This run uses the IHP SG13G2 PDK with a modified .lib file. The gates' delay, capacitance and power values were changed, so the results differ from those of the original IHP SG13G2. The other PDK files (.lef, .gds, wire RC) are unchanged.

[config.mk]
export PLATFORM = ihp-sg13g2
export DESIGN_NAME = imem_loader
export DESIGN_NICKNAME = d
export VERILOG_FILES = /design/src/rtl/loader_pkg.sv /design/src/rtl/word_packer.sv /design/src/rtl/imem_loader.sv
export SDC_FILE = /design/constraint.sdc
export NUM_CORES = 1
export LEC_CHECK = 0
export BUFFER_PORTS_ARGS = -buffer_cell sg13g2_buf_4
export CAP_MARGIN = 20
export CELL_PAD_IN_SITES_DETAIL_PLACEMENT = 1
export CELL_PAD_IN_SITES_GLOBAL_PLACEMENT = 1
export CORE_MARGIN = 25
export CORE_UTILIZATION = 35
export CTS_CLUSTER_SIZE = 4
export DETAILED_ROUTE_END_ITERATION = 8
export GPL_ROUTABILITY_DRIVEN = 0
export LIB_FILES = /design/modified/sg13g2_stdcell_typ_1p20V_25C.lib
export PLACE_DENSITY = 0.6
export SYNTH_ARGS = -nofsm -noshare
export SYNTH_HDL_FRONTEND = slang
export SYNTH_SLANG_ARGS = --single-unit
[constraint.sdc]
create_clock -name clk -period 2.3 [get_ports clk]
set_clock_uncertainty 0.05 [all_clocks]
set_input_delay 0.115 -clock clk [delete_from_list [all_inputs] [get_ports clk]]
set_output_delay 0.115 -clock clk [all_outputs]
set_load 0.02 [all_outputs]
[src/rtl/loader_pkg.sv]
// Shared state encoding, stream constants and address helper for the instruction-memory loader.
package loader_pkg;

    typedef enum logic [2:0] {
        HDR   = 3'd0,
        DATA  = 3'd1,
        WRITE = 3'd2,
        CHK   = 3'd3,
        DONE  = 3'd4,
        ERR   = 3'd5
    } loaderState_e;

    localparam int unsigned HDR_BYTES  = 2;
    localparam int unsigned WORD_BYTES = 4;

    // Byte address of a word slot; wraps modulo 2^32.
    function automatic logic [31:0] wordAddr(input logic [31:0] base, input logic [15:0] idx);
        return base + {14'd0, idx, 2'b00};
    endfunction

endpackage

[src/rtl/word_packer.sv]
// Little-endian byte-to-word packer: every fourth accepted byte completes a 32-bit word.
module word_packer
    import loader_pkg::*;
(
    input  logic        clk,
    input  logic        reset,
    input  logic        clear,
    input  logic        byteValid,
    input  logic [7:0]  byteIn,
    output logic        wordComplete,
    output logic [31:0] word
);

    logic [1:0]  byteCntQ;
    logic [23:0] shiftQ;  // three most recent bytes, oldest in the low byte

    assign wordComplete = byteValid && (byteCntQ == 2'(WORD_BYTES - 1));
    assign word         = {byteIn, shiftQ};

    always_ff @(posedge clk or negedge reset) begin
        if (!reset) begin
            byteCntQ <= '0;
            shiftQ   <= '0;
        end else if (clear) begin
            byteCntQ <= '0;
            shiftQ   <= '0;
        end else if (byteValid) begin
            byteCntQ <= byteCntQ + 2'd1;
            shiftQ   <= {byteIn, shiftQ[23:8]};
        end
    end

endmodule

[src/rtl/imem_loader.sv]
// Boot loader: writes a counted byte stream into instruction memory and holds the core in reset
// until the image is complete. Define LOADER_CHECKSUM_EN to expect a trailing XOR checksum byte.
module imem_loader
    import loader_pkg::*;
#(
    parameter logic [31:0] BASE_ADDR = 32'h0000_0000,
    parameter int unsigned MAX_WORDS = 64
) (
    input  logic        clk,
    input  logic        reset,
    input  logic [7:0]  rx_data,
    input  logic        rx_valid,
    output logic        rx_ready,
    input  logic        reload,
    output logic        InstrWrite,
    output logic [31:0] WriteInst,
    output logic [31:0] WriteAdress,
    output logic        core_reset,
    output logic        done,
    output logic        err
);

`ifdef LOADER_CHECKSUM_EN
    localparam loaderState_e TAIL_STATE = CHK;
`else
    localparam loaderState_e TAIL_STATE = DONE;
`endif

    loaderState_e stateQ, stateD;
    logic         hdrCntQ;
    logic [7:0]   countLoQ;
    logic [15:0]  countQ;
    logic [15:0]  wordIdxQ;
    logic [31:0]  instQ;
    logic [31:0]  addrQ;
    logic         accept, dataAccept, restart, lastWord, wordComplete;
    logic [15:0]  hdrCount;
    logic [31:0]  packedWord;
`ifdef LOADER_CHECKSUM_EN
    logic [7:0]   xorQ;
`endif

    assign rx_ready   = (stateQ == HDR) || (stateQ == DATA) || (stateQ == CHK);
    assign accept     = rx_valid && rx_ready;
    assign dataAccept = accept && (stateQ == DATA);
    assign restart    = reload && ((stateQ == DONE) || (stateQ == ERR));
    assign hdrCount   = {rx_data, countLoQ};
    assign lastWord   = (wordIdxQ + 16'd1) == countQ;

    assign InstrWrite  = stateQ == WRITE;
    assign WriteInst   = instQ;
    assign WriteAdress = addrQ;
    assign done        = stateQ == DONE;
    assign err         = stateQ == ERR;
    assign core_reset  = stateQ != DONE;

    word_packer uPacker (
        .clk          (clk),
        .reset        (reset),
        .clear        (restart),
        .byteValid    (dataAccept),
        .byteIn       (rx_data),
        .wordComplete (wordComplete),
        .word         (packedWord)
    );

    always_comb begin
        stateD = stateQ;
        unique case (stateQ)
            HDR: begin
                if (accept && hdrCntQ == 1'(HDR_BYTES - 1)) begin
                    if (32'(hdrCount) > MAX_WORDS) stateD = ERR;
                    else if (hdrCount == 16'd0)    stateD = TAIL_STATE;
                    else                           stateD = DATA;
                end
            end
            DATA:  if (wordComplete) stateD = WRITE;
            WRITE: stateD = lastWord ? TAIL_STATE : DATA;
`ifdef LOADER_CHECKSUM_EN
            CHK:   if (accept) stateD = (rx_data == xorQ) ? DONE : ERR;
`endif
            DONE, ERR: if (reload) stateD = HDR;
            default: stateD = HDR;
        endcase
    end

    always_ff @(posedge clk or negedge reset) begin
        if (!reset) begin
            stateQ   <= HDR;
            hdrCntQ  <= 1'b0;
            countLoQ <= '0;
            countQ   <= '0;
            wordIdxQ <= '0;
            instQ    <= '0;
            addrQ    <= BASE_ADDR;
`ifdef LOADER_CHECKSUM_EN
            xorQ     <= '0;
`endif
        end else begin
            stateQ <= stateD;
            if (restart) begin
                hdrCntQ  <= 1'b0;
                wordIdxQ <= '0;
`ifdef LOADER_CHECKSUM_EN
                xorQ     <= '0;
`endif
            end
            if (accept && stateQ == HDR) begin
                if (hdrCntQ == 1'(HDR_BYTES - 1)) begin
                    countQ  <= hdrCount;
                    hdrCntQ <= 1'b0;
                end else begin
                    countLoQ <= rx_data;
                    hdrCntQ  <= 1'b1;
                end
            end
            // Word and address are captured with the 4th byte so they are stable during WRITE.
            if (wordComplete) begin
                instQ <= packedWord;
                addrQ <= wordAddr(BASE_ADDR, wordIdxQ);
            end
            if (stateQ == WRITE) wordIdxQ <= wordIdxQ + 16'd1;
`ifdef LOADER_CHECKSUM_EN
            if (accept && (stateQ == HDR || stateQ == DATA)) xorQ <= xorQ ^ rx_data;
`endif
        end
    end

endmodule

[ihp-sg13g2_excerpts/config.mk]
# Excerpt of ihp-sg13g2/config.mk
# The design's config.mk overrides what is set with ?=.
export DONT_USE_CELLS += \
sg13g2_lgcp_1 \
sg13g2_sighold \
sg13g2_slgcp_1 \
sg13g2_dfrbp_2
export MIN_ROUTING_LAYER    ?= Metal2
export MAX_ROUTING_LAYER    ?= Metal5
[ihp-sg13g2_excerpts/tech.lef]
# Excerpt of ihp-sg13g2/lef/sg13g2_tech.lef
LAYER Metal2
  TYPE ROUTING ;
  DIRECTION VERTICAL ;
  PITCH 0.48 ;
  WIDTH 0.20 ;
END Metal2
LAYER Metal3
  TYPE ROUTING ;
  DIRECTION HORIZONTAL ;
  PITCH 0.42 ;
  WIDTH 0.20 ;
END Metal3
LAYER Metal4
  TYPE ROUTING ;
  DIRECTION VERTICAL ;
  PITCH 0.48 ;
  WIDTH 0.20 ;
END Metal4
LAYER Metal5
  TYPE ROUTING ;
  DIRECTION HORIZONTAL ;
  PITCH 0.42 ;
  WIDTH 0.20 ;
END Metal5
# Excerpt of ihp-sg13g2/lef/sg13g2_stdcell.lef
SITE CoreSite
  CLASS CORE ;
  SIZE 0.48 BY 3.78 ;
END CoreSite
[ihp-sg13g2_excerpts/setRC.tcl]
# Excerpt of ihp-sg13g2/setRC.tcl
# kohm/um and pF/um, for estimates until the routed wires are extracted.
set_layer_rc -layer Metal2 -resistance 2.53519E-03 -capacitance 1.69121E-04
set_layer_rc -layer Metal3 -resistance 1.54329E-03 -capacitance 1.82832E-04
set_layer_rc -layer Metal4 -resistance 6.31424E-04 -capacitance 1.66454E-04
set_layer_rc -layer Metal5 -resistance 6.84051E-04 -capacitance 8.57431E-05
set_wire_rc -signal -resistance 2.07259E-03 -capacitance 1.73072E-04
set_wire_rc -clock -resistance 2.48603E-03 -capacitance 1.44812E-04
[ihp-sg13g2_excerpts/modified/cells.lib]
/* modified .lib (not the original values) */
/* Excerpt of the modified library that the flow read. It holds, for a selection of cell families,
   the type with the most total area after synthesis of run 1. Some cells of the worst setup path
   after layout of run 1 are included. Some of that path's arcs have their delay table, with only
   the index points near the path's slews and loads. Where several tables fit an arc's edges, the
   slowest sets its delay; tables that set no delay on this path are left out. The other tables are
   samples, cut to their first index points. Other cells, attributes and tables are omitted. */
/* /design/modified/sg13g2_stdcell_typ_1p20V_25C.lib (modified) */
library (sg13g2_stdcell_typ_1p20V_25C) {
  delay_model : table_lookup;
  capacitive_load_unit (1,pf);
  leakage_power_unit : "1pW";
  time_unit : "1ns";
  voltage_unit : "1V";
  nom_voltage : 1.2;
  power_lut_template (POWER_7x7ds1) {
    variable_1 : input_transition_time;
    variable_2 : total_output_net_capacitance;
  }
  lu_table_template (TIMING_DELAY_7x7ds1) {
    variable_1 : input_net_transition;
    variable_2 : total_output_net_capacitance;
  }
  power_lut_template (passive_POWER_7x1ds1) {
    variable_1 : input_transition_time;
  }
  cell (sg13g2_a21oi_1) {
    area : 9.072;
    cell_leakage_power : 66.3967;
    pin (Y) {
      direction : "output";
      function : "!((A1*A2)+B1)";
      timing () {
        related_pin : "A1";
        timing_sense : negative_unate;
        timing_type : combinational;
        cell_rise (TIMING_DELAY_7x7ds1) {
          index_1 ("0.0186, 0.0966, 0.174");
          index_2 ("0.001, 0.0234");
          values ( \
            "0.0562922, 0.214444", \
            "0.0871774, 0.253394", \
            "0.104084, 0.286142" \
          );
        }
      }
    }
    pin (A1) {
      direction : "input";
      capacitance : 0.00268239;
    }
    pin (A2) {
      direction : "input";
      capacitance : 0.00271405;
    }
    pin (B1) {
      direction : "input";
      capacitance : 0.00256168;
    }
  }
  cell (sg13g2_and2_1) {
    area : 9.072;
    cell_leakage_power : 83.9421;
    pin (X) {
      direction : "output";
      function : "(A*B)";
      timing () {
        related_pin : "A";
        timing_sense : positive_unate;
        timing_type : combinational;
        cell_rise (TIMING_DELAY_7x7ds1) {
          index_1 ("0.0186, 0.0966");
          index_2 ("0.001, 0.0234, 0.039");
          values ( \
            "0.0609937, 0.124275, 0.164482", \
            "0.0906082, 0.154785, 0.194922" \
          );
        }
      }
    }
    pin (A) {
      direction : "input";
      capacitance : 0.0030765;
    }
    pin (B) {
      direction : "input";
      capacitance : 0.00306871;
    }
  }
  cell (sg13g2_buf_1) {
    area : 7.2576;
    cell_leakage_power : 112.523;
    pin (X) {
      direction : "output";
      function : "A";
      timing () {
        related_pin : "A";
        timing_sense : positive_unate;
        timing_type : combinational;
        cell_rise (TIMING_DELAY_7x7ds1) {
          index_1 ("0.0186, 0.0966");
          index_2 ("0.0234, 0.039");
          values ( \
            "0.10609, 0.14618", \
            "0.13729, 0.177445" \
          );
        }
      }
    }
    pin (A) {
      direction : "input";
      capacitance : 0.00203705;
    }
  }
  cell (sg13g2_dfrbpq_1) {
    area : 48.9888;
    cell_leakage_power : 306.31;
    pin (Q) {
      direction : "output";
      function : "IQ";
      timing () {
        related_pin : "CLK";
        timing_sense : non_unate;
        timing_type : rising_edge;
        cell_rise (TIMING_DELAY_7x7ds1) {
          index_1 ("0.0186, 0.0966");
          index_2 ("0.0234, 0.039, 0.0648");
          values ( \
            "0.172814, 0.2066, 0.262659", \
            "0.202568, 0.236445, 0.292224" \
          );
        }
      }
    }
    pin (CLK) {
      direction : "input";
      capacitance : 0.00221574;
      internal_power () {
        rise_power (passive_POWER_7x1ds1) {
          index_1 ("0.0186, 0.0966, 0.174");
          values ( \
            "0.00695948, 0.00671611, 0.00673275" \
          );
        }
      }
    }
    pin (D) {
      direction : "input";
      capacitance : 0.0011357;
    }
    pin (RESET_B) {
      direction : "input";
      capacitance : 0.00406933;
    }
    ff (IQ,IQN) {
      clear : "RESET_B'";
      clocked_on : "CLK";
      next_state : "D";
    }
  }
  cell (sg13g2_inv_1) {
    area : 5.4432;
    cell_leakage_power : 36.5419;
    pin (Y) {
      direction : "output";
      function : "!(A)";
      timing () {
        related_pin : "A";
        timing_sense : negative_unate;
        timing_type : combinational;
        cell_rise (TIMING_DELAY_7x7ds1) {
          index_1 ("0.0186, 0.0966");
          index_2 ("0.001, 0.0234, 0.039");
          values ( \
            "0.0226212, 0.0933866, 0.140951", \
            "0.0438167, 0.140117, 0.189576" \
          );
        }
      }
    }
    pin (A) {
      direction : "input";
      capacitance : 0.0026954;
    }
  }
  cell (sg13g2_mux2_1) {
    area : 18.144;
    cell_leakage_power : 209.388;
    pin (X) {
      direction : "output";
      function : "(!S*A0)+(S*A1)";
      timing () {
        related_pin : "S";
        timing_sense : negative_unate;
        timing_type : combinational;
        when : "(A0 * !A1)";
        cell_rise (TIMING_DELAY_7x7ds1) {
          index_1 ("0.0186, 0.0966");
          index_2 ("0.001, 0.0234");
          values ( \
            "0.0843603, 0.134907", \
            "0.10867, 0.159293" \
          );
        }
      }
      internal_power () {
        related_pin : "S";
        rise_power (POWER_7x7ds1) {
          index_1 ("0.0186, 0.0966, 0.174");
          index_2 ("0.001, 0.0234, 0.039");
          values ( \
            "0.00544606, 0.00567442, 0.00569092", \
            "0.00539126, 0.00560804, 0.00564308", \
            "0.00537254, 0.00554684, 0.0055838" \
          );
        }
      }
    }
    pin (A0) {
      direction : "input";
      capacitance : 0.00261372;
    }
    pin (A1) {
      direction : "input";
      capacitance : 0.00271153;
    }
    pin (S) {
      direction : "input";
      capacitance : 0.00474729;
    }
  }
  cell (sg13g2_nand2_1) {
    area : 7.2576;
    cell_leakage_power : 79.6207;
    pin (Y) {
      direction : "output";
      function : "!(A*B)";
      internal_power () {
        related_pin : "B";
        rise_power (POWER_7x7ds1) {
          index_1 ("0.0186, 0.0966, 0.174");
          index_2 ("0.001, 0.0234");
          values ( \
            "0.00161125, 0.00173311", \
            "0.00148524, 0.00162067", \
            "0.00158133, 0.00156973" \
          );
        }
      }
    }
    pin (A) {
      direction : "input";
      capacitance : 0.00282821;
    }
    pin (B) {
      direction : "input";
      capacitance : 0.00291856;
    }
  }
  cell (sg13g2_nand2b_1) {
    area : 9.072;
    pin (Y) {
      direction : "output";
      function : "!(!A_N*B)";
      timing () {
        related_pin : "B";
        timing_sense : negative_unate;
        timing_type : combinational;
        cell_fall (TIMING_DELAY_7x7ds1) {
          index_1 ("0.0966, 0.174, 0.3294");
          index_2 ("0.001, 0.0234");
          values ( \
            "0.0464885, 0.127654", \
            "0.0573237, 0.151112", \
            "0.0714457, 0.189825" \
          );
        }
      }
    }
    pin (A_N) {
      direction : "input";
      capacitance : 0.00219734;
    }
    pin (B) {
      direction : "input";
      capacitance : 0.00296486;
    }
  }
  cell (sg13g2_nor2_1) {
    area : 7.2576;
    cell_leakage_power : 67.168;
    pin (Y) {
      direction : "output";
      function : "!(A+B)";
      timing () {
        related_pin : "A";
        timing_sense : negative_unate;
        timing_type : combinational;
        cell_rise (TIMING_DELAY_7x7ds1) {
          index_1 ("0.0186, 0.0966, 0.174");
          index_2 ("0.001, 0.0234");
          values ( \
            "0.0486596, 0.200584", \
            "0.0761083, 0.236686", \
            "0.0910229, 0.268187" \
          );
        }
      }
    }
    pin (A) {
      direction : "input";
      capacitance : 0.00279743;
    }
    pin (B) {
      direction : "input";
      capacitance : 0.00268554;
    }
  }
  cell (sg13g2_o21ai_1) {
    area : 9.072;
    cell_leakage_power : 115.242;
    pin (Y) {
      direction : "output";
      function : "!((A1+A2)*B1)";
      timing () {
        related_pin : "A1";
        timing_sense : negative_unate;
        timing_type : combinational;
        cell_rise (TIMING_DELAY_7x7ds1) {
          index_1 ("0.0186, 0.0966, 0.174");
          index_2 ("0.001, 0.0234");
          values ( \
            "0.0534732, 0.178902", \
            "0.0762786, 0.204826", \
            "0.0911072, 0.227012" \
          );
        }
      }
    }
    pin (A1) {
      direction : "input";
      capacitance : 0.00306811;
    }
    pin (A2) {
      direction : "input";
      capacitance : 0.00303995;
    }
    pin (B1) {
      direction : "input";
      capacitance : 0.00292076;
    }
  }
  cell (sg13g2_or3_1) {
    area : 12.7008;
    cell_leakage_power : 65.8384;
    pin (X) {
      direction : "output";
      function : "(A+B+C)";
      timing () {
        related_pin : "A";
        timing_sense : positive_unate;
        timing_type : combinational;
        cell_rise (TIMING_DELAY_7x7ds1) {
          index_1 ("0.0186, 0.0966");
          index_2 ("0.001, 0.0234, 0.039");
          values ( \
            "0.0555185, 0.113689, 0.15128", \
            "0.0906801, 0.14919, 0.186746" \
          );
        }
      }
    }
    pin (A) {
      direction : "input";
      capacitance : 0.00230886;
    }
    pin (B) {
      direction : "input";
      capacitance : 0.00224959;
    }
    pin (C) {
      direction : "input";
      capacitance : 0.00213874;
    }
  }
  cell (sg13g2_tielo) {
    area : 7.2576;
    cell_leakage_power : 37.0227;
    pin (L_LO) {
      direction : "output";
      function : "0";
    }
  }
  cell (sg13g2_xnor2_1) {
    area : 14.5152;
    cell_leakage_power : 159.709;
    pin (Y) {
      direction : "output";
      function : "!(A^B)";
      timing () {
        related_pin : "A";
        timing_sense : non_unate;
        timing_type : combinational;
        cell_rise (TIMING_DELAY_7x7ds1) {
          index_1 ("0.0186, 0.0966, 0.174");
          index_2 ("0.001, 0.0234, 0.039");
          values ( \
            "0.0641874, 0.21997, 0.326089", \
            "0.0966866, 0.257928, 0.364477", \
            "0.116876, 0.290713, 0.398183" \
          );
        }
      }
    }
    pin (A) {
      direction : "input";
      capacitance : 0.00460987;
    }
    pin (B) {
      direction : "input";
      capacitance : 0.00417241;
    }
  }
}
The following results are with the modified .lib, not the original.
=== The excerpt's cells in the synthesized netlist of run 1 ===
{| class="wikitable"
|+ Cells by type
! cell type !! count !! area (um^2)
|-
| dfrbpq_1 || 118 || 5,780.7
|-
| mux2_1 || 71 || 1,288.2
|-
| nand2_1 || 71 || 515.3
|-
| o21ai_1 || 41 || 372.0
|-
| a21oi_1 || 38 || 344.7
|-
| buf_1 || 37 || 268.5
|-
| xnor2_1 || 10 || 145.2
|-
| nor2_1 || 19 || 137.9
|-
| inv_1 || 16 || 87.1
|-
| and2_1 || 8 || 72.6
|-
| or3_1 || 4 || 50.8
|-
| nand2b_1 || 3 || 27.2
|-
| tielo || 1 || 7.3
|-
| other types (18) || 95 || 1,133.8
|-
| total || 532 || 10,231.2
|}

=== Slew, load and delay along the final worst setup path of run 1 ===
Extracted parasitics: loads include the wires, and delays are computed at the effective capacitance, not at the whole load.

* Path type: reg2reg
* Clock arrival at the launching flip-flop: 0.3122 ns

{| class="wikitable"
|+ Arc by arc
! cell type !! pins !! edge in and out !! wire delay to the input (ns) !! slew at the input (ns) !! output load (pF) !! cell delay (ns)
|-
| dfrbpq_1 || CLK to Q || rise to rise || 0.0000 || 0.0201 || 0.0434 || 0.2157
|-
| nand2b_1 || B to Y || rise to fall || 0.0020 || 0.1413 || 0.0080 || 0.0802
|-
| nor2_1 || A to Y || fall to rise || 0.0000 || 0.0531 || 0.0055 || 0.0919
|-
| buf_1 || A to X || rise to rise || 0.0001 || 0.0765 || 0.0362 || 0.1616
|-
| nand3_1 || C to Y || rise to fall || 0.0007 || 0.1407 || 0.0458 || 0.2836
|-
| buf_2 || A to X || fall to fall || 0.0011 || 0.2958 || 0.0360 || 0.1836
|-
| buf_1 || A to X || fall to fall || 0.0005 || 0.0681 || 0.0308 || 0.1343
|-
| buf_1 || A to X || fall to fall || 0.0003 || 0.0931 || 0.0317 || 0.1460
|-
| mux2_1 || S to X || fall to rise || 0.0008 || 0.0957 || 0.0021 || 0.1110
|}

* Arrival time: 1.7254 ns
* Required time: 2.4766 ns
* Setup slack: 0.7512 ns

The following results are with the modified .lib, not the original.
==> qor.log, run 1 <==
INFO  run_status     outcome=finished with violations
INFO  run_status     failing_checks=fanout limit
INFO  critical_path  criticalPathCategory=register to register
INFO  timing         fmax=0.646GHz
INFO  placement      dp_hpwl=16.1mm
INFO  power          worst_ir_drop_vdd=10.1mV
INFO  cts            clock-sinks=118
INFO  die            num_tap_cells=0
INFO  power          seq_power_share=42.6%
INFO  logic_synthesis post_synth_inst_count=532
INFO  timing         timing_hold_violations_final=0
INFO  power          pd_cells=509nW/um^2
INFO  cts            tritoncts.num_buffers=49
INFO  global_routing grt_use_metal3=9.91%
INFO  cts            clock-root-buffer=sg13g2_buf_8
INFO  power          combinationalPowerShare=22.8%
INFO  die            fp.dieArea=48800um^2
INFO  timing         fanout_violations=1
INFO  drt            finalWirelength=21.3mm
INFO  timing         fin_tns_setup=0ns
INFO  timing         rsz_0062_raised_after_global_routing=false
INFO  global_routing grt_pass1_vias=4709
INFO  cells_and_area insertedDiodeCount=0
INFO  critical_path  critical_path.max_fanout=8
INFO  drt            antenna_violating_nets_post_route=0
INFO  timing         final-setup-viol-count=0
INFO  drt            drt-vias-per-instance=6.17
INFO  cells_and_area number_of_fill_cells_in_the_layout=1824
INFO  die            floorplan.initialDensity=36.1%
INFO  critical_path  crit_path_end_kind=register
INFO  critical_path  cp.buffers_inverters=4
INFO  global_routing use_metal2=14.5%
INFO  drt            routed_wire_length_per_instance=31.6um
INFO  power          clkPwrFrac=34.6%
INFO  cts            cts_tree=done
INFO  logic_synthesis post_synth.cell_area_avg=19.2um^2
INFO  critical_path  worst_ep_required_time=2.48ns
INFO  power          internal-power=4.60mW
INFO  cells_and_area mostFrequentLayoutCell=sg13g2_dfrbpq_1
INFO  die            core_region_area=28300um^2
INFO  cells_and_area mostFrequentLayoutCells=sg13g2_dfrbpq_1 (118), sg13g2_nand2_1 (71), sg13g2_mux2_1 (71), sg13g2_buf_4 (64), sg13g2_buf_1 (51)
INFO  timing         final-max-slew-violation-count=0
INFO  global_routing grtUsageTotal=5.99%
INFO  drt            firstDrtPassIters=4
INFO  logic_synthesis seq_area_frac_synth=56.5%
INFO  cts            cts.repair.resized=0
INFO  drt            vias=4159
INFO  cells_and_area seqCellArea=5780um^2
INFO  cells_and_area multiInputGateArea=3780um^2
INFO  logic_synthesis synth.top_cell.area_share=56.5%
INFO  timing         max_slew.worst_pin.slew=0.427ns
INFO  cts            hold_buffers=10
INFO  power          static-leakage-power=687nW
INFO  global_routing antenna_found_initial=0
INFO  critical_path  startpoint_type_of_the_worst_setup_path=register
INFO  drt            drt-initial-drc-count=190
INFO  critical_path  path_common_cell=sg13g2_buf_1
INFO  cts            clock_tree.htree_level_count=5
INFO  power          switchingPower=1.94mW
INFO  global_routing overflow=0
INFO  cts            worst_skew_pair.late_latency=0.32ns
INFO  logic_synthesis yosys_register_bits=118
INFO  global_routing wire_length_of_the_first_global_routing_pass=32.9mm
INFO  logic_synthesis netlist_top_cells_area=sg13g2_dfrbpq_1 (57%), sg13g2_mux2_1 (13%), sg13g2_nand2_1 (5.0%)
INFO  critical_path  timing.critical_path.max_delay_family=buffers and inverters
INFO  timing         min_period=1.55ns
INFO  cts            cts.path.max_buffers=3
INFO  placement      portBuffers=64
INFO  cells_and_area design.final.nets=678
INFO  die            floorplan.rows=44
INFO  power          swShare=29.6%
INFO  timing         final_min_period_over_clock_period=67.3%
INFO  timing         maxSlewHeadroom=83.0%
INFO  power          p_total=6.54mW
INFO  die            die-height=221um
INFO  die            ios=81
INFO  cts            clk_transition_reported_paths=0.02ns
INFO  critical_path  critical_path_arrival=1.73ns
INFO  logic_synthesis mappedNetlistArea=10200um^2
INFO  die            die_width=221um
INFO  logic_synthesis synth_cell_types=31
INFO  global_routing gr-usage-metal4=0%
INFO  drt            route.detailed.drc=0
INFO  global_routing grt_most_used_layer=Metal2
INFO  hold_path      holdCritPathClass=input port to register
INFO  cells_and_area drive_gt1_share=18.7%
INFO  critical_path  crit_path_cell_trace=nand2b_1 -> nor2_1 -> buf_1 -> nand3_1 -> buf_2 -> buf_1 -> buf_1 -> mux2_1
INFO  logic_synthesis synth_area_leader_cell=sg13g2_dfrbpq_1
INFO  job            max_cap_viol_count=0
INFO  global_routing grt_max_degree=17
INFO  critical_path  max_stage_delay=0.28ns
INFO  cts            post-cts-setup-buffers=0
INFO  logic_synthesis synth_warnings=1
INFO  critical_path  worst_path_max_delay_cell=sg13g2_nand3_1
INFO  cells_and_area areaGrowthSynthToFinish=25.4%
==> registers in the layout, indices dropped and copies added, names as in the netlist <==
name	cells
WriteAdress	16
WriteInst	32
countLoQ	8
countQ	16
hdrCntQ	1
stateQ	3
uPacker.byteCntQ	2
uPacker.shiftQ	24
wordIdxQ	16
==> kinds of logic after synthesis <==
| family | after synthesis | synth area share (%) |
|---|---|---|
| other | 1 | 0.0709 |
| buffers and inverters | 74 | 6.44 |
| multiplexers | 71 | 12.6 |
| AND/OR/NAND/NOR | 162 | 13.8 |
| XOR/XNOR | 17 | 2.41 |
| AO/OA/AOI/OAI | 89 | 8.19 |
| flip-flops | 118 | 56.5 |
==> Yosys cell counts <==
cell and number:
sg13g2_a21oi_1 38, sg13g2_or2_1 1, sg13g2_buf_8 7, sg13g2_nand3_1 16, sg13g2_a22oi_1 5, sg13g2_or4_1 1
sg13g2_a21o_1 3, sg13g2_and3_1 2, sg13g2_mux2_1 71, sg13g2_buf_2 12, sg13g2_tielo 1, sg13g2_or3_1 4
sg13g2_a221oi_1 2, sg13g2_nand4_1 7, sg13g2_nand3b_1 3, sg13g2_dfrbpq_1 118, sg13g2_buf_4 2, sg13g2_xnor2_1 10
sg13g2_nor4_1 7, sg13g2_inv_1 16, sg13g2_and2_1 8, sg13g2_nor2b_1 13, sg13g2_buf_1 37, sg13g2_nand2_1 71
sg13g2_nor2_1 19, sg13g2_nand2b_1 3, sg13g2_xor2_1 7, sg13g2_nor4_2 2, sg13g2_nor3_1 2, sg13g2_and4_1 3
sg13g2_o21ai_1 41
==> final cells by class <==
type | count | share of cell area [%]
Sequential cell | 118 | 45.0
Timing Repair Buffer | 126 | 11.5
Clock buffer | 59 | 12.4
Tie cell | 16 | 0.905
Inverter | 16 | 0.679
Multi-Input combinational cell | 339 | 29.5
==> worst reg2reg max path, stage by stage (launching register included) <==
cell	delay [ns]
sg13g2_dfrbpq_1	0.22
sg13g2_nand2b_1	0.08
sg13g2_nor2_1	0.09
sg13g2_buf_1	0.16
sg13g2_nand3_1	0.28
sg13g2_buf_2	0.18
sg13g2_buf_1	0.13
sg13g2_buf_1	0.15
sg13g2_mux2_1	0.11
==> metal layers <==
metal / part of all wire, % / wire length [um] / vias to the layer above
Metal1: - / - / 2164
Metal4: 0.40 / 85 / 3
Metal5: 0.033 / 7 / -
Metal2: 52 / 11100 / 1972
Metal3: 47 / 10100 / 20
==> power by group through the flow <==
| stage | Combinational [mW] | Clock [mW] | Sequential (mW) |
|---|---|---|---|
| after CTS | 1.53 | 2.30 | 2.80 |
| after global routing | 1.68 | 2.40 | 2.87 |
| after global placement | 1.47 | 0 | 2.79 |
| after detailed placement | 1.51 | 0 | 2.80 |
| final | 1.49 | 2.26 | 2.78 |
| after floorplan | 0.941 | 0 | 2.75 |
==> metrics by stage <==
| stage | utilization [%] | hold WS, ns | std cells | worst slack (ns) | cell area, um^2 |
|---|---|---|---|---|---|
| global route | 45.3 | 0.0642 | 674 | 0.566 | 12800 |
| detailed placement | 39.1 | 0.159 | 605 | 0.705 | 11100 |
| finish | 45.3 | 0.0615 | 674 | 0.751 | 12800 |
| global placement | 39.1 | 0.157 | 605 | 0.763 | 11100 |
| CTS | 45.3 | 0.0465 | 674 | 0.709 | 12800 |
| floorplan | - | 0.141 | 547 | 1.12 | 10300 |
==> worst paths after layout <==
| kind | start | end | slack, ns | cells past startpoint |
|---|---|---|---|---|
| max | stateQ[0] | WriteAdress[5] | 0.75 | 8 |
| min | rx_valid | hdrCntQ | 0.06 | 5 |
| max reg2reg | stateQ[0] | WriteAdress[5] | 0.75 | 8 |
| min reg2reg | WriteAdress[11] | WriteAdress[11] | 0.16 | 2 |
| max in group asynchronous | reset | WriteInst[23] | 1.26 | 5 |
| min in group asynchronous | reset | WriteInst[20] | 0.28 | 2 |
(Power assumes the default switching activity.)
==> run 2, diff against run 1 <==
--- a/config.mk
+++ b/config.mk
@@ -5,6 +5,7 @@
 export SDC_FILE = /design/constraint.sdc
 export NUM_CORES = 1
 export LEC_CHECK = 0
+export ABC_AREA = 1
 export BUFFER_PORTS_ARGS = -buffer_cell sg13g2_buf_4
 export CAP_MARGIN = 20
 export CELL_PAD_IN_SITES_DETAIL_PLACEMENT = 1
@@ -15,7 +16,7 @@
 export DETAILED_ROUTE_END_ITERATION = 8
 export GPL_ROUTABILITY_DRIVEN = 0
 export LIB_FILES = /design/modified/sg13g2_stdcell_typ_1p20V_25C.lib
-export PLACE_DENSITY = 0.6
+export PLACE_DENSITY = 0.63
 export SYNTH_ARGS = -nofsm -noshare
 export SYNTH_HDL_FRONTEND = slang
 export SYNTH_SLANG_ARGS = --single-unit
==> constraint.sdc (replaced) <==
create_clock -name clk -period 1.5 [get_ports clk]
set_clock_uncertainty 0.05 [all_clocks]
set_input_delay 0.075 -clock clk [delete_from_list [all_inputs] [get_ports clk]]
set_output_delay 0.075 -clock clk [all_outputs]
set_load 0.02 [all_outputs]
The following results are with the modified .lib, not the original.
==> qor.log, run 2 <==
INFO  critical_path  startpoint_type_of_the_worst_setup_path=register
INFO  timing         final-max-slew-violation-count=0
INFO  timing         fanout_violations=1
INFO  run_status     outcome=finished with violations
INFO  critical_path  worst_ep_required_time=1.68ns
INFO  timing         worst_slack=0.0298ns
INFO  critical_path  critical_path_arrival=1.65ns
INFO  critical_path  criticalPathCategory=register to register
INFO  logic_synthesis synth.top_cell.area_share=59.7%
INFO  power          swShare=30.4%
INFO  timing         max_slew.worst_pin.slew=0.201ns
INFO  cells_and_area insertedDiodeCount=0
INFO  placement      post_dp_cell_area=10900um^2
INFO  global_routing overflow=0
INFO  drt            firstDrtPassIters=4
INFO  critical_path  max_stage_delay=0.14ns
INFO  power          clkPwrFrac=34.8%
INFO  timing         maxSlewHeadroom=92.0%
INFO  placement      dp_hpwl=15.5mm
INFO  power          worst_ir_drop_vdd=20.0mV
INFO  placement      pre_cts_ws=0.0123ns
INFO  power          seq_power_share=41.8%
INFO  logic_synthesis synth_cell_types=27
INFO  die            die_width=216um
INFO  cts            clock-sinks=118
INFO  cells_and_area drive_gt1_share=19.4%
INFO  placement      portBuffers=64
INFO  cts            clock_tree.htree_level_count=5
INFO  critical_path  critical_path.max_fanout=3
INFO  logic_synthesis post_synth_inst_count=607
INFO  drt            route.layer.metal2.wl=11.7mm
INFO  cts            clock-root-buffer=sg13g2_buf_8
INFO  logic_synthesis post_synth.cell_area_avg=16.0um^2
INFO  die            die-height=216um
INFO  cts            clk_transition_reported_paths=0.02ns
INFO  die            floorplan.rows=43
INFO  logic_synthesis seq_area_frac_synth=59.7%
INFO  timing         final-setup-viol-count=0
INFO  cells_and_area mostFrequentLayoutCells=sg13g2_nand2_1 (164), sg13g2_dfrbpq_1 (115), sg13g2_o21ai_1 (112), sg13g2_inv_1 (74), sg13g2_buf_4 (66)
INFO  hold_path      holdCritPathClass=register to register
INFO  cts            tritoncts.num_buffers=49
INFO  drt            route.detailed.drc=0
INFO  cells_and_area flip_flop_count_of_the_largest_register_after_layout=32
INFO  cells_and_area design.final.nets=792
INFO  logic_synthesis synth_area_leader_cell=sg13g2_dfrbpq_1
INFO  cts            cts.path.max_buffers=3
INFO  cts            worst_skew_pair.late_latency=0.32ns
INFO  logic_synthesis synth_warnings=1
INFO  timing         timing_hold_violations_final=0
INFO  logic_synthesis netlist_top_cells_area=sg13g2_dfrbpq_1 (60%), sg13g2_nand2_1 (13%), sg13g2_o21ai_1 (10%)
INFO  drt            finalWirelength=20.8mm
INFO  logic_synthesis yosys-top-cells-count=sg13g2_nand2_1 (168), sg13g2_dfrbpq_1 (118), sg13g2_o21ai_1 (112), sg13g2_inv_1 (75), sg13g2_buf_1 (40)
INFO  timing         min_period=1.47ns
INFO  global_routing antenna_found_initial=0
INFO  die            num_tap_cells=0
INFO  cts            cts_tree=done
INFO  logic_synthesis mappedNetlistArea=9690um^2
INFO  drt            metal3_length=8.81mm
INFO  global_routing grt_max_degree=17
INFO  job            max_cap_viol_count=0
INFO  drt            drt-initial-drc-count=133
INFO  drt            routed_wire_length_per_instance=26.3um
INFO  run_status     failing_checks=fanout limit
INFO  logic_synthesis ys.flop_type=sg13g2_dfrbpq_1
INFO  critical_path  crit_path_end_kind=register
INFO  critical_path  reg2reg_slack=0.03ns
INFO  logic_synthesis synth.most_common_cell=sg13g2_nand2_1
INFO  die            core_region_area=26900um^2
INFO  cells_and_area layout.cell_area.non_filler=12800um^2
INFO  power          p_total=10.0mW
INFO  drt            dr_wl_metal4=285um
INFO  critical_path  crit_path_cell_trace=nand3_1 -> nor2_2 -> nand4_1 -> buf_4 -> inv_4 -> nand4_1 -> buf_2 -> nand2_2 -> nand2b_1 -> nand2_1 -> nand3_1 -> nor2b_1 -> nand3_1 -> nor2b_2 -> nand4_1 -> nand2_1 -> nand2_2 -> inv_2
INFO  critical_path  worst_path_max_delay_cell=sg13g2_dfrbpq_2
INFO  die            ios=81
INFO  power          switchingPower=3.04mW
INFO  drt            vias=4488
INFO  die            fp.dieArea=46800um^2
INFO  global_routing grt_pass1_vias=4851
INFO  power          combinationalPowerShare=23.3%
INFO  logic_synthesis yosys_register_bits=118
INFO  global_routing wire_length_of_the_first_global_routing_pass=33.0mm
INFO  timing         fmax=0.680GHz
INFO  drt            antenna_violating_nets_post_route=0
INFO  timing         final_min_period_over_clock_period=98.0%
INFO  cells_and_area areaGrowthSynthToFinish=31.8%
INFO  cells_and_area mostFrequentLayoutCell=sg13g2_nand2_1
INFO  power          static-leakage-power=620nW
INFO  drt            drt-vias-per-instance=5.70
INFO  power          pd_cells=785nW/um^2
INFO  global_routing grtUsageTotal=6.07%
INFO  die            floorplan.initialDensity=36.0%
INFO  timing         final.hold.worst_slack=0.165ns
INFO  timing         rsz_0062_raised_after_global_routing=true
INFO  power          internal-power=6.98mW
-- run 2: cell types whose count changed after synthesis, sizes merged, moves of 16 or more --
cell	before	now
nand2	71	172
o21ai	41	112
mux2	71	5
inv	16	79
a21oi	38	1
buf	58	42
-- run 2: worst max-delay path: cells and delay by family, from the launching register on --
kind,cells,cell delay [ns]
buffers and inverters,4,0.27
flip-flops,1,0.14
AND/OR/NAND/NOR,14,0.92
-- run 2: metrics by stage --
stage	util [%]	TNS, ns	cells
final	47.4	0	788
after global routing	47.4	-0.269	788
after CTS	47.1	0	782
after detailed placement	40.4	0	711
after global placement	40.4	0	711
after floorplan	-	0	622
-- run 2: layer usage --
metal	part of all wire, %	vias to the layer above	GRT usage, %
Metal1	-	2369	-
Metal5	0	-	0
Metal4	1.4	0	0.0923
Metal3	42	40	9.29
Metal2	56	2079	15.6
-- run 2: final cells by class --
type                       count  area [um^2]
multi-input combinational    367         3150
inverter                      79          443
tie                           16          116
fill                        1818        14200
sequential                   118         5790
clock buffer                  59         1590
timing repair buffer         149         1670
-- run 2: final timing paths --
check                               start        endpoint  cells past startpoint
hold reg to reg            WriteAdress[8]  WriteAdress[8]                      2
min in group asynchronous           reset    WriteInst[7]                      2
setup reg to reg              wordIdxQ[0]       stateQ[2]                     18
hold / removal             WriteAdress[8]  WriteAdress[8]                      2
max in group asynchronous           reset  WriteAdress[3]                      5
setup / recovery              wordIdxQ[0]       stateQ[2]                     18
-- run 2: kinds of logic (layout without fill, tap and decap cells) --
group | count (synthesis) | after routing | share of synthesized area (%)
compound gates | 113 | 113 | 10.6
xor+xnor | 3 | 3 | 0.450
buf+inv | 121 | 287 | 7.91
flops | 118 | 118 | 59.7
mux | 5 | 5 | 0.937
other cells | 1 | 16 | 0.0749
simple gates | 246 | 246 | 20.4
-- run 2: power groups by stage --
stage | clock, mW | sequential (mW) | combinational, mW
5_1_grt | 3.72 | 4.31 | 2.67
3_5_place_dp | 0 | 4.21 | 2.35
2_1_floorplan | 0 | 4.36 | 1.06
4_1_cts | 3.54 | 4.21 | 2.39
6_report | 3.49 | 4.19 | 2.34
3_3_place_gp | 0 | 4.19 | 2.30
-- run 2: timing repair --
action                                  4_1_cts  5_1_grt
hold buffers                                 11        0
setup buffers                                 1        6
pin swaps                                     0        4
resized for setup                             0       15
endpoints found under the hold margin        37        0
endpoints found under the setup margin        2        2
==> run 3, diff against run 2 <==
--- a/config.mk
+++ b/config.mk
@@ -6,17 +6,17 @@
 export NUM_CORES = 1
 export LEC_CHECK = 0
 export ABC_AREA = 1
-export BUFFER_PORTS_ARGS = -buffer_cell sg13g2_buf_4
-export CAP_MARGIN = 20
+export CAP_MARGIN = 15
 export CELL_PAD_IN_SITES_DETAIL_PLACEMENT = 1
 export CELL_PAD_IN_SITES_GLOBAL_PLACEMENT = 1
 export CORE_MARGIN = 25
 export CORE_UTILIZATION = 35
 export CTS_CLUSTER_SIZE = 4
 export DETAILED_ROUTE_END_ITERATION = 8
+export DONT_BUFFER_PORTS = 1
 export GPL_ROUTABILITY_DRIVEN = 0
 export LIB_FILES = /design/modified/sg13g2_stdcell_typ_1p20V_25C.lib
-export PLACE_DENSITY = 0.63
+export PLACE_DENSITY = 0.58
 export SYNTH_ARGS = -nofsm -noshare
 export SYNTH_HDL_FRONTEND = slang
 export SYNTH_SLANG_ARGS = --single-unit
The following results are with the modified .lib, not the original.
==> qor.log, run 3 (same netlist as run 2, synthesis figures left out) <==
INFO  critical_path  critical_path.max_fanout=3
INFO  cts            cts.path.max_buffers=3
INFO  cts            cts_tree=done
INFO  critical_path  max_stage_delay=0.14ns
INFO  drt            vias=4103
INFO  timing         worst_slack=-0.0185ns
INFO  cells_and_area postLayoutCoreUtil=43.6%
INFO  critical_path  path_common_cell=sg13g2_nand3_1
INFO  drt            routed_wire_length_per_instance=28.9um
INFO  cts            clock-sinks=118
INFO  critical_path  worst_ep_required_time=1.67ns
INFO  power          static-leakage-power=652nW
INFO  timing         min_period=1.52ns
INFO  placement      dp_hpwl=14.7mm
INFO  cells_and_area flip_flop_count_of_the_largest_register_after_layout=32
INFO  cells_and_area insertedDiodeCount=0
INFO  drt            route.detailed.drc=0
INFO  timing         timing_hold_violations_final=0
INFO  global_routing grtUsageTotal=5.88%
INFO  cts            tritoncts.num_buffers=49
INFO  timing         maxSlewHeadroom=87.6%
INFO  cells_and_area layout.cell_area.non_filler=11700um^2
INFO  power          p_total=9.51mW
INFO  die            floorplan.rows=43
INFO  critical_path  crit_path_end_kind=register
INFO  timing         final-max-slew-violation-count=0
INFO  cells_and_area drive_gt1_share=11.8%
INFO  placement      portBuffers=0
INFO  global_routing wire_length_of_the_first_global_routing_pass=31.7mm
INFO  timing         final-setup-viol-count=2
INFO  drt            antenna_violating_nets_post_route=0
INFO  critical_path  critical_path_arrival=1.69ns
INFO  cells_and_area areaGrowthSynthToFinish=21.1%
INFO  hold_path      holdCritPathClass=input port to register
INFO  critical_path  crit_path_cell_trace=nand3_1 -> nor2_2 -> nand4_1 -> buf_4 -> inv_2 -> nand4_1 -> buf_2 -> nand2_1 -> nand2b_1 -> nand2_1 -> nand3_1 -> nor2b_1 -> nand3_1 -> nor2b_2 -> nand3_1 -> nand2_2 -> nand2_2 -> nand2_2 -> inv_2
INFO  die            floorplan.initialDensity=36.0%
INFO  die            die_width=216um
INFO  cells_and_area mostFrequentLayoutCells=sg13g2_nand2_1 (165), sg13g2_dfrbpq_1 (117), sg13g2_o21ai_1 (112), sg13g2_inv_1 (73), sg13g2_buf_1 (47)
INFO  die            ios=81
INFO  timing         final_min_period_over_clock_period=101%
INFO  placement      pre_cts_ws=-0.0278ns
INFO  cts            clk_transition_reported_paths=0.02ns
INFO  die            core_region_area=26900um^2
INFO  critical_path  startpoint_type_of_the_worst_setup_path=register
INFO  timing         max_slew.worst_pin.slew=0.312ns
INFO  global_routing antenna_found_initial=0
INFO  cts            clock_tree.htree_level_count=5
INFO  timing         fmax=0.659GHz
INFO  drt            finalWirelength=20.4mm
INFO  cells_and_area design.final.nets=709
INFO  cts            worst_skew_pair.late_latency=0.33ns
INFO  run_status     outcome=finished with violations
INFO  drt            drt-vias-per-instance=5.82
INFO  cells_and_area number_of_fill_cells_in_the_layout=1813
INFO  global_routing overflow=0
INFO  die            die-height=216um
INFO  critical_path  criticalPathCategory=register to register
INFO  run_status     failing_checks=fanout limit, setup timing
INFO  global_routing grt_pass1_vias=4535
INFO  power          pd_cells=810nW/um^2
INFO  placement      post_dp_cell_area=9830um^2
INFO  drt            firstDrtPassIters=4
INFO  critical_path  worst_path_max_delay_cell=sg13g2_dfrbpq_1
INFO  die            fp.dieArea=46800um^2
INFO  global_routing grt_max_degree=119
INFO  die            num_tap_cells=0
INFO  critical_path  reg2reg_slack=-0.02ns
INFO  timing         rsz_0062_raised_after_global_routing=true
INFO  power          worst_ir_drop_vdd=6.90mV
INFO  job            max_cap_viol_count=0
INFO  timing         fanout_violations=3
INFO  drt            drt-initial-drc-count=137
INFO  cts            clock-root-buffer=sg13g2_buf_8
INFO  cells_and_area mostFrequentLayoutCell=sg13g2_nand2_1
-- run 3: per-stage QoR --
stage / instances / TNS, ns / hold slack (ns)
finish: 705 / -0.0321 / 0.0764
global route: 705 / -0.419 / 0.106
CTS: 702 / 0 / -0.192
detailed placement: 629 / -0.0368 / 0.108
global placement: 629 / 0 / 0.103
floorplan: 622 / 0 / 0.0980
-- run 3: final timing paths --
| kind | to | depth (start not counted) | start |
|---|---|---|---|
| min | stateQ[2] | 7 | rx_data[2] |
| max in group asynchronous | countQ[10] | 2 | reset |
| min reg2reg | uPacker.shiftQ[0] | 2 | uPacker.shiftQ[8] |
| min in group asynchronous | wordIdxQ[12] | 1 | reset |
| max | stateQ[0] | 19 | wordIdxQ[0] |
| max reg2reg | stateQ[0] | 19 | wordIdxQ[0] |
-- run 3: cell type report --
type	instances	area, um^2	area share (%)
Clock buffer	59	1590	13.6
Inverter	79	441	3.76
Multi-Input combinational cell	367	3140	26.8
Sequential cell	118	5780	49.3
Tie cell	16	116	0.990
Timing Repair Buffer	66	655	5.58
-- run 3: per-layer routing --
metal	vias up	track usage (%)	wire length (um)
Metal4	0	0	155
Metal3	19	9.21	8860
Metal1	2201	-	-
Metal2	1883	14.9	11400
Metal5	-	0	0
-- run 3: power by group --
group / internal, mW / switching [mW] / total, mW
registers: 3.75 / 0.831 / 4.58
logic: 0.487 / 0.978 / 1.47
clock network: 2.36 / 1.10 / 3.46
-- run 3: what timing repair did --
| action | 4_1_cts | 5_1_grt |
|---|---|---|
| resized for setup | 1 | 7 |
| pin swaps | 2 | 6 |
| setup buffers | 2 | 1 |
| hold endpoints to repair | 157 | 109 |
| gates cloned | 0 | 0 |
| hold buffers | 12 | 2 |
| endpoints found under the setup margin | 2 | 3 |
-- run 3: worst max-delay path: cells and delay by family, from the launching register on --
kind / cells / cell delay [ns]
buffers and inverters: 4 / 0.27
DFF: 1 / 0.14
and+or+nand+nor: 15 / 0.96
